<file path="config.mk">
export PLATFORM = ihp-sg13g2
export DESIGN_NAME = alu_pipe
export DESIGN_NICKNAME = d
export VERILOG_FILES = /design/src/rtl/alu_pkg.sv /design/src/rtl/alu.sv /design/src/rtl/alu_pipe.sv
export SDC_FILE = /design/constraint.sdc
export NUM_CORES = 1
export LEC_CHECK = 0
export BUFFER_PORTS_ARGS = -buffer_cell sg13g2_buf_2
export CORE_MARGIN = 25
export CORE_UTILIZATION = 54
export DETAILED_ROUTE_END_ITERATION = 12
export PLACE_DENSITY = 0.79
export SLEW_MARGIN = 30
export SYNTH_ARGS = -nofsm -noshare
export SYNTH_HDL_FRONTEND = slang
export SYNTH_SLANG_ARGS = --single-unit
</file>
<file path="constraint.sdc">
create_clock -name clk -period 3.25 [get_ports clk]
set_input_delay 0.8125 -clock clk [delete_from_list [all_inputs] [get_ports clk]]
set_output_delay 0.8125 -clock clk [all_outputs]
set_load 0.01 [all_outputs]
</file>
<file path="src/rtl/alu_pkg.sv">
// Shared ALU definitions: datapath width, opcode encodings and opcode helpers.
// Used by the ALU itself, the execute pipe and decode.
package alu_pkg;

  localparam int DATA_WIDTH = 32;

  typedef enum logic [2:0] {
    ALU_AND = 3'b000,
    ALU_OR  = 3'b001,
    ALU_ADD = 3'b010,
    ALU_SUB = 3'b110,
    ALU_SLT = 3'b111
  } alu_op_e;

  // Only true arithmetic results are allowed to raise the sticky overflow status.
  function automatic logic is_add_sub(input logic [2:0] op);
    return (op == ALU_ADD) || (op == ALU_SUB);
  endfunction

endpackage

</file>
<file path="src/rtl/alu.sv">
// Combinational ALU: AND/OR/ADD/SUB/SLT with Zero, signed Overflow and CarryOut.
// SUB and SLT report CarryOut as the unsigned borrow (A < B).
module alu
  import alu_pkg::*;
#(
  parameter int W = DATA_WIDTH
) (
  input  logic [W-1:0] i_a,
  input  logic [W-1:0] i_b,
  input  logic [2:0]   i_alu_op,
  output logic [W-1:0] o_result,
  output logic         o_zero,
  output logic         o_overflow,
  output logic         o_carry_out
);

  logic [W:0] w_sum;
  logic [W:0] w_diff;
  logic       w_add_ovf;
  logic       w_sub_ovf;

  assign w_sum     = {1'b0, i_a} + {1'b0, i_b};
  assign w_diff    = {1'b0, i_a} - {1'b0, i_b};
  assign w_add_ovf = (i_a[W-1] == i_b[W-1]) && (w_sum[W-1] != i_a[W-1]);
  assign w_sub_ovf = (i_a[W-1] != i_b[W-1]) && (w_diff[W-1] != i_a[W-1]);

  always_comb begin
    o_result    = '0;
    o_overflow  = 1'b0;
    o_carry_out = 1'b0;
    case (i_alu_op)
      ALU_AND: o_result = i_a & i_b;
      ALU_OR:  o_result = i_a | i_b;
      ALU_ADD: begin
        o_result    = w_sum[W-1:0];
        o_overflow  = w_add_ovf;
        o_carry_out = w_sum[W];
      end
      ALU_SUB: begin
        o_result    = w_diff[W-1:0];
        o_overflow  = w_sub_ovf;
        o_carry_out = w_diff[W];
      end
      // Signed compare: sign of the true difference is diff MSB corrected by overflow.
      ALU_SLT: begin
        o_result    = {{(W-1){1'b0}}, w_diff[W-1] ^ w_sub_ovf};
        o_overflow  = w_sub_ovf;
        o_carry_out = w_diff[W];
      end
      default: ;
    endcase
  end

  assign o_zero = (o_result == '0);

endmodule

</file>
<file path="src/rtl/alu_pipe.sv">
// Two-stage elastic execute pipe around the ALU: operand register (S1) feeding result
// register (S2), with sticky signed-overflow status and a completed-operation counter.
module alu_pipe #(
  parameter int DATA_WIDTH = 32,
  parameter int TAG_W      = 4
) (
  input  logic                  clk,
  input  logic                  rst,
  input  logic                  in_valid,
  output logic                  in_ready,
  input  logic [DATA_WIDTH-1:0] in_A,
  input  logic [DATA_WIDTH-1:0] in_B,
  input  logic [2:0]            in_ALUop,
  input  logic [TAG_W-1:0]      in_tag,
  output logic                  out_valid,
  input  logic                  out_ready,
  output logic [DATA_WIDTH-1:0] out_Result,
  output logic                  out_Zero,
  output logic                  out_Overflow,
  output logic                  out_CarryOut,
  output logic [TAG_W-1:0]      out_tag,
  input  logic                  sticky_clr,
  output logic                  sticky_ovf,
  output logic [31:0]           op_count
);
  import alu_pkg::*;

  logic                  r_s1_valid;
  logic [DATA_WIDTH-1:0] r_s1_a;
  logic [DATA_WIDTH-1:0] r_s1_b;
  logic [2:0]            r_s1_op;
  logic [TAG_W-1:0]      r_s1_tag;

  logic                  r_out_valid;
  logic [DATA_WIDTH-1:0] r_out_result;
  logic                  r_out_zero;
  logic                  r_out_ovf;
  logic                  r_out_carry;
  logic [TAG_W-1:0]      r_out_tag;
  logic                  r_sticky;
  logic [31:0]           r_op_count;

  logic [DATA_WIDTH-1:0] w_alu_result;
  logic                  w_alu_zero;
  logic                  w_alu_ovf;
  logic                  w_alu_carry;
  logic                  w_s2_free;
  logic                  w_s1_load;
  logic                  w_s2_load;
  logic                  w_out_fire;

  // No skid buffer: in_ready looks straight through to out_ready.
  assign w_s2_free  = !r_out_valid || out_ready;
  assign in_ready   = !r_s1_valid || w_s2_free;
  assign w_s1_load  = in_valid && in_ready;
  assign w_s2_load  = r_s1_valid && w_s2_free;
  assign w_out_fire = r_out_valid && out_ready;

  alu #(.W(DATA_WIDTH)) u_alu (
    .i_a         (r_s1_a),
    .i_b         (r_s1_b),
    .i_alu_op    (r_s1_op),
    .o_result    (w_alu_result),
    .o_zero      (w_alu_zero),
    .o_overflow  (w_alu_ovf),
    .o_carry_out (w_alu_carry)
  );

  always_ff @(posedge clk or posedge rst) begin
    if (rst) begin
      r_s1_valid <= 1'b0;
      r_s1_a     <= '0;
      r_s1_b     <= '0;
      r_s1_op    <= '0;
      r_s1_tag   <= '0;
    end else if (w_s1_load) begin
      r_s1_valid <= 1'b1;
      r_s1_a     <= in_A;
      r_s1_b     <= in_B;
      r_s1_op    <= in_ALUop;
      r_s1_tag   <= in_tag;
    end else if (w_s2_load) begin
      r_s1_valid <= 1'b0;
    end
  end

  always_ff @(posedge clk or posedge rst) begin
    if (rst) begin
      r_out_valid  <= 1'b0;
      r_out_result <= '0;
      r_out_zero   <= 1'b0;
      r_out_ovf    <= 1'b0;
      r_out_carry  <= 1'b0;
      r_out_tag    <= '0;
    end else if (w_s2_load) begin
      r_out_valid  <= 1'b1;
      r_out_result <= w_alu_result;
      r_out_zero   <= w_alu_zero;
      r_out_ovf    <= w_alu_ovf;
      r_out_carry  <= w_alu_carry;
      r_out_tag    <= r_s1_tag;
    end else if (out_ready) begin
      r_out_valid  <= 1'b0;
    end
  end

  // A set on the same edge as a clear takes priority so no overflow event is lost.
  always_ff @(posedge clk or posedge rst) begin
    if (rst) begin
      r_sticky   <= 1'b0;
      r_op_count <= '0;
    end else begin
      if (w_s2_load && w_alu_ovf && is_add_sub(r_s1_op)) begin
        r_sticky <= 1'b1;
      end else if (sticky_clr) begin
        r_sticky <= 1'b0;
      end
      if (w_out_fire) begin
        r_op_count <= r_op_count + 32'd1;
      end
    end
  end

  assign out_valid    = r_out_valid;
  assign out_Result   = r_out_result;
  assign out_Zero     = r_out_zero;
  assign out_Overflow = r_out_ovf;
  assign out_CarryOut = r_out_carry;
  assign out_tag      = r_out_tag;
  assign sticky_ovf   = r_sticky;
  assign op_count     = r_op_count;

endmodule

</file>
Word-level counts from Yosys, hierarchy flattened:

Cells that the tools add are included.

* bits of input ports: 76
* word-level logic and storage cells: 54
* register bits: 145
* output and inout port bits: 74

* bitwise gates (word level): 3
* reduce and logical (&&, ||, !) cells: 18
* eq/ne operators: 8
* $add $sub $neg: 3
* multiplexer cells: 9

Operators with widths (number)
* 32-bit one-hot mux with 5 select lines: 1
* 32-bit by 32-bit adder with 33-bit output: 1
* 32-bit by 32-bit subtractor with 33-bit output: 1
* 32-bit by 1-bit adder with 32-bit output, second input constant: 1
* 32-bit bitwise AND: 1
* 32-bit zero test: 1
* 32-bit OR: 1
* 1-bit logical AND: 7
* 3-bit equality test, second input constant: 2
* 1-bit 2-to-1 mux: 6
* 2-bit nonzero test: 3
* 1-bit one-hot mux with 2 select lines: 2
* 3-bit by 1-bit equality test with 1-bit output, second input constant: 1
* 3-bit by 2-bit equality test with 1-bit output, second input constant: 1
* 3-bit zero test: 1
* 1-bit logical OR: 3
* 1-bit != test: 3
* 1-bit zero test: 2
* 2-bit OR reduction: 1
* 1-bit equality test: 1
* 1-bit XOR: 1

Depth between registers and ports, before layout:

* word-level depth: 7
* depth in mapped cells: 21
* mapped depth without buffers: 16

Cells and area by module:

A second synthesis with hierarchy kept.

* cells, all modules: 1310
* area, all modules: 19573.1 sq um

Modules (own cells, without submodules)
* alu_pipe: area each 10298.5 sq um, instances 1, cells each 363
* alu: area each 9274.6 sq um, instances 1, cells each 947

Least setup slack after synthesis:

OpenSTA, ideal clock, no wires.

* path kind: input-to-reg
* start: in out_ready
* end: reg r_op_count[31], in the netlist op_count[31]
* data required time: 3.127 ns
* library setup time: 0.123 ns
* path slack: -0.190 ns
* path buffers: 2
* arrival: 3.317 ns
* stages: 18
* path through: and4_1 -> nand4_1 -> nor3_2 -> and3_1 -> buf_1 -> and4_1 -> buf_1 -> and4_1 -> nand3_1 -> nor2_2 -> and4_1 -> nand3_1 -> nor2_1 -> and3_2 -> and2_1 -> and3_2 -> nand3_1 -> xnor2_1

RTL lines
* from (decl): RTL line alu_pipe.sv:16 `input logic out_ready,`
* to (signal assigned): RTL line alu_pipe.sv:119 `r_op_count <= r_op_count + 32'd1;`
* to (decl): RTL line alu_pipe.sv:41 `logic [31:0] r_op_count;`

Worst setup path in the final report:

* start: reg r_s1_a[10]
* end: reg r_out_zero, in the netlist out_Zero

* word-level cells in the longest chain between the ends: 6

Ends and longest elaborated chain
* from (decl): RTL line alu_pipe.sv:29 `logic [DATA_WIDTH-1:0] r_s1_a;`
* from (signal assigned): RTL line alu_pipe.sv:78 `r_s1_a <= in_A;`
* 32-bit by 32-bit subtractor with 33-bit output: RTL line alu.sv:23 `assign w_diff = {1'b0, i_a} - {1'b0, i_b};`
* 1-bit != test: RTL line alu.sv:25 `assign w_sub_ovf = (i_a[W-1] != i_b[W-1]) && (w_diff[W-1] != i_a[W-1]);`
* 1-bit logical AND: RTL line alu.sv:25
* 1-bit XOR: RTL line alu.sv:46 `o_result = {{(W-1){1'b0}}, w_diff[W-1] ^ w_sub_ovf};`
* 32-bit one-hot mux with 5 select lines (*): RTL line alu.sv:31 `case (i_alu_op)`
* 32-bit zero test (*): RTL line alu.sv:54 `assign o_zero = (o_result == '0);`
* to (signal assigned): RTL line alu_pipe.sv:98 `r_out_zero <= w_alu_zero;`
* to (decl): RTL line alu_pipe.sv:36 `logic r_out_zero;`

Mark *: on every way between the ends. The rest lies on a longest branch, timed or not.
A chain may end at the register's enable or synchronous reset.

==> results summary <==
The initial utilization of the core area, before any placement, comes to about 55%. CTS placed an instance of buf_8 at the clock tree root. The share of synthesized area in the top cell type comes to between 30% and 40%. The final-report hold violation count came to 0. The number of antenna violations at the first check in global routing is 0. The number of buffers between clock root and the deepest sink is 3.

The site row count came out at between 40 and 50. The mean cell area of the mapped netlist is ~15 um2. The die covers 54,900 um2. The mean number of vias per cell came out at 6.48. After detailed routing, the average wire length per cell comes to 27.6 um. The maximum number of pins on one net before global-route repair is 17.

The length of routed Metal3 wiring is 18,100 um. The number of design rule violations left after detail routing is 0. For this run, the number of Yosys warnings is 1. At the pin with the least slew margin, the transition time is slightly above 400 ps.

The count of final max-slew check failures is 0. The combined global-route utilization of all metal layers is under 10%. The count of cell types in the netlist is 33. The internal power summed over all cells is 5150 uW. Total power for the finished layout comes to 7110 uW. The placed wire-length estimate came out at 31,900 um. The library cell with the largest summed area after synthesis is dfrbpq_1. Max-cap violations in this run came to 0. The required time of the critical path is 3500 ps. The post-synthesis sequential element count came out at 145.

The final non-filler cell area is 21,400 um2. The Metal4 layer wire length in the routed design is ~1800 um. After global routing the overflow that remains totals 0.

The final-layout setup total negative slack is 0 ps. The analysis attributes to cell leakage a power of slightly below 0.9 uW. The power density of the placed cells is 333 nW/um2. The area of the mapped netlist came out at 18,300 um2. The number of ports placed on the die boundary came out at 150.

The most frequent cell after synthesis is dfrbpq_1. The critical path starts at r_s1_a[10]$_DFFE_PP0P_. The depth of the worst register-to-register path came out at 18. The area occupied by registers came out at 7100 um2. The clock net in this run drives a total of 145 sinks. TritonCTS built the clock tree. The time the worst path needs with I/O delays and setup is 3150 ps. The number of clock buffers inserted by TritonCTS came out at between 40 and 50. The cell count after synthesis is roughly 1,200.

The routed wire length is roughly 41,000 um. The H-tree depth is 5. The sequential share of the synthesized area is about two fifths. The clock latency at the later pin of the worst-skew pair is 380 ps. The count of placed standard cells including taps is roughly 1,400. The remaining antenna violation count after routing is 0.

The total of hold buffers inserted after clock tree synthesis is 0. Of all nets on the critical path, the largest fanout is 8. The count of buffers inserted at the top-level ports came out at 149. The core region area is 33,300 um2. During tapcell insertion the tool placed 0 well taps. Sorting the synthesized cells by how often they occur yields dfrbpq_1 (145), o21ai_1 (124), nand2_1 (121). STA classifies the critical path startpoint as a flip-flop. The chip height came out at 234 um.

The global-route wire length before repair came out at 62,600 um. The filler cell count in the final layout is 1,634. In the final routing, the length of wire on Metal2 measures 21,000 um. The most used flip-flop cell after synthesis is dfrbpq_1. The width of the die came out at 234 um.

The total cell area at the placement stage is 19,600 um2. The clock tree skew after final layout came out at ~18 ps. The register-to-register setup slack is a little under 100 ps. STA classifies the critical path endpoint as a flip-flop. The final reports fail on fanout limit.

The area of the multi-input gates is 10,000 um2. The analysis attributes to net switching a power of 1950 uW. Sequential cells account for a little over two fifths of the total power. The flow ran to the end, but the final reports show violations.

The number of cells on the worst hold path is 1. After synthesis, the cell types taking the most area are dfrbpq_1 (39%), mux2_1 (10%), o21ai_1 (6.1%). The worst min-delay path category is flip-flop to flip-flop. The violation count after the first detailed-routing iteration came out at 568. The data arrival at the endpoint of the critical path is 3400 ps. The startpoint-to-endpoint class of the critical path is flip-flop to flip-flop. Synthesis produced a netlist with a net count of 1,325.

The worst register-to-register path begins at r_s1_a[10]$_DFFE_PP0P_. The signed area change from the synthesized netlist to the final layout came out at 16.6%. The routed layout has 9,610 vias. The highest clock rate came out at 0.317 GHz. The final number of setup-violating endpoints came out at 0. The logic gate share of total power is 27.4%. In this run the most critical hold path is launched from op_count[31]$_DFFE_PP0P_. The number of antenna diodes in the final layout is 0. The clock transition at the registers of the reported paths came out at 30 ps. The number of global-route vias before repair came out at approximately 9,000. The worst voltage drop across the vdd grid is 0.00907 V. The switching share of power is 27.5%. Of the cells placed in the final design, the portion with a size suffix greater than 1 is approximately 14%. The relative slew slack came out at 83.8%.

The number of nets in the final layout is 1,546. For hold timing, the worst endpoint is op_count[31]$_DFFE_PP0P_. Of the available clock period, the critical path in the final layout requires 97.0%. The number of iterations in the first detailed-routing pass is 5. The endpoint identified for the worst register-to-register timing path is out_Zero$_DFFE_PP0P_. The clock power share came out at 30.0%. The global placer's final weighted congestion came out at about 0.54. The filler-free cell count of the finished design is 1,483. The number of max-fanout violations in the final report is 1.
-- layout by cell type (no fill, tap or decap), drive strengths merged, types with 45 or more instances in the layout --
cell / netlist / layout
mux2: 101 / 101
xnor2: 45 / 45
buf: 116 / 335
a21oi: 81 / 81
nand2: 122 / 122
inv: 53 / 68
o21ai: 124 / 124
dfrbpq: 145 / 145
nor2: 83 / 83
nand3: 52 / 52
-- layer usage --
| layer | vias up | share of wire [%] | GRT usage (%) |
|---|---|---|---|
| Metal1 | 4873 | - | - |
| Metal2 | 4414 | 51 | 24.2 |
| Metal3 | 316 | 44 | 15.2 |
| Metal4 | 7 | 4.4 | 0.191 |
| Metal5 | - | 0.13 | 0 |
-- what timing repair did --
item / in CTS / in global routing
setup buffers: 0 / 15
gates resized for setup: 0 / 3
setup endpoints to repair: 0 / 9
-- critical path, cell delays in order (launching register included) --
cell,delay (ps)
dfrbpq_1,250
xor2_1,190
nor3_2,150
nand4_1,160
or2_1,140
a21o_1,170
a221oi_1,180
buf_2,130
o21ai_1,110
a221oi_1,250
a221oi_1,180
buf_2,140
a21o_1,140
a21oi_1,100
xor2_1,130
o21ai_1,100
nor4_1,220
nand4_1,180
o21ai_1,110
-- registers in the layout, indices dropped and copies added (netlist names) --
| signal | cells |
|---|---|
| op_count | 32 |
| out_Result | 32 |
| r_s1_a | 32 |
| r_s1_b | 32 |
| out_tag | 4 |
| r_s1_tag | 4 |
| r_s1_op | 3 |
| out_CarryOut | 1 |
| out_Overflow | 1 |
| out_Zero | 1 |
| out_valid | 1 |
| r_s1_valid | 1 |
| sticky_ovf | 1 |
-- worst max-delay path by stage --
stage                                           to  slack, ps  cells after the start
after floorplan           op_count[31]$_DFFE_PP0P_        -30                     18
after global placement    op_count[31]$_DFFE_PP0P_         30                     17
after detailed placement  op_count[31]$_DFFE_PP0P_        -40                     17
after CTS                     out_Zero$_DFFE_PP0P_         50                     16
after global routing          out_Zero$_DFFE_PP0P_        -50                     18
final                         out_Zero$_DFFE_PP0P_        100                     18
-- logic make-up after synthesis --
kind of cell,after synthesis,share of synthesized area (%)
xor gates and xnor gates,86,6.81
AOI/OAI and AO/OA,295,16.4
muxes,101,10.0
and+or+nand+nor,453,21.4
DFF,145,38.8
buffers and inverters,169,6.63
-- final cells by class --
| type | count | area share (%) |
|---|---|---|
| multi-input cells | 935 | 46.9 |
| flip-flops and latches | 145 | 33.2 |
| repair buffers | 286 | 11.0 |
| clock buffers | 49 | 7.04 |
| inverters | 53 | 1.36 |
| clock inverters | 15 | 0.382 |
-- power groups by stage --
stage	clock network, uW	logic [uW]	registers (uW)
floorplan	0	1400	2970
finish	2130	1950	3030
CTS	2140	1900	3030
global placement	0	1840	3030
detailed placement	0	1880	3040
global route	2240	2130	3060
-- through the flow --
step	setup WS, ps	util [%]	hold WS [ps]
floorplan	-34.7	-	273
global placement	25.4	59.1	264
detailed placement	-36.0	59.1	262
finish	98.9	64.2	266
global route	-49.3	64.2	292
CTS	50.6	63.8	270
Power figures use the tool's default switching activity.
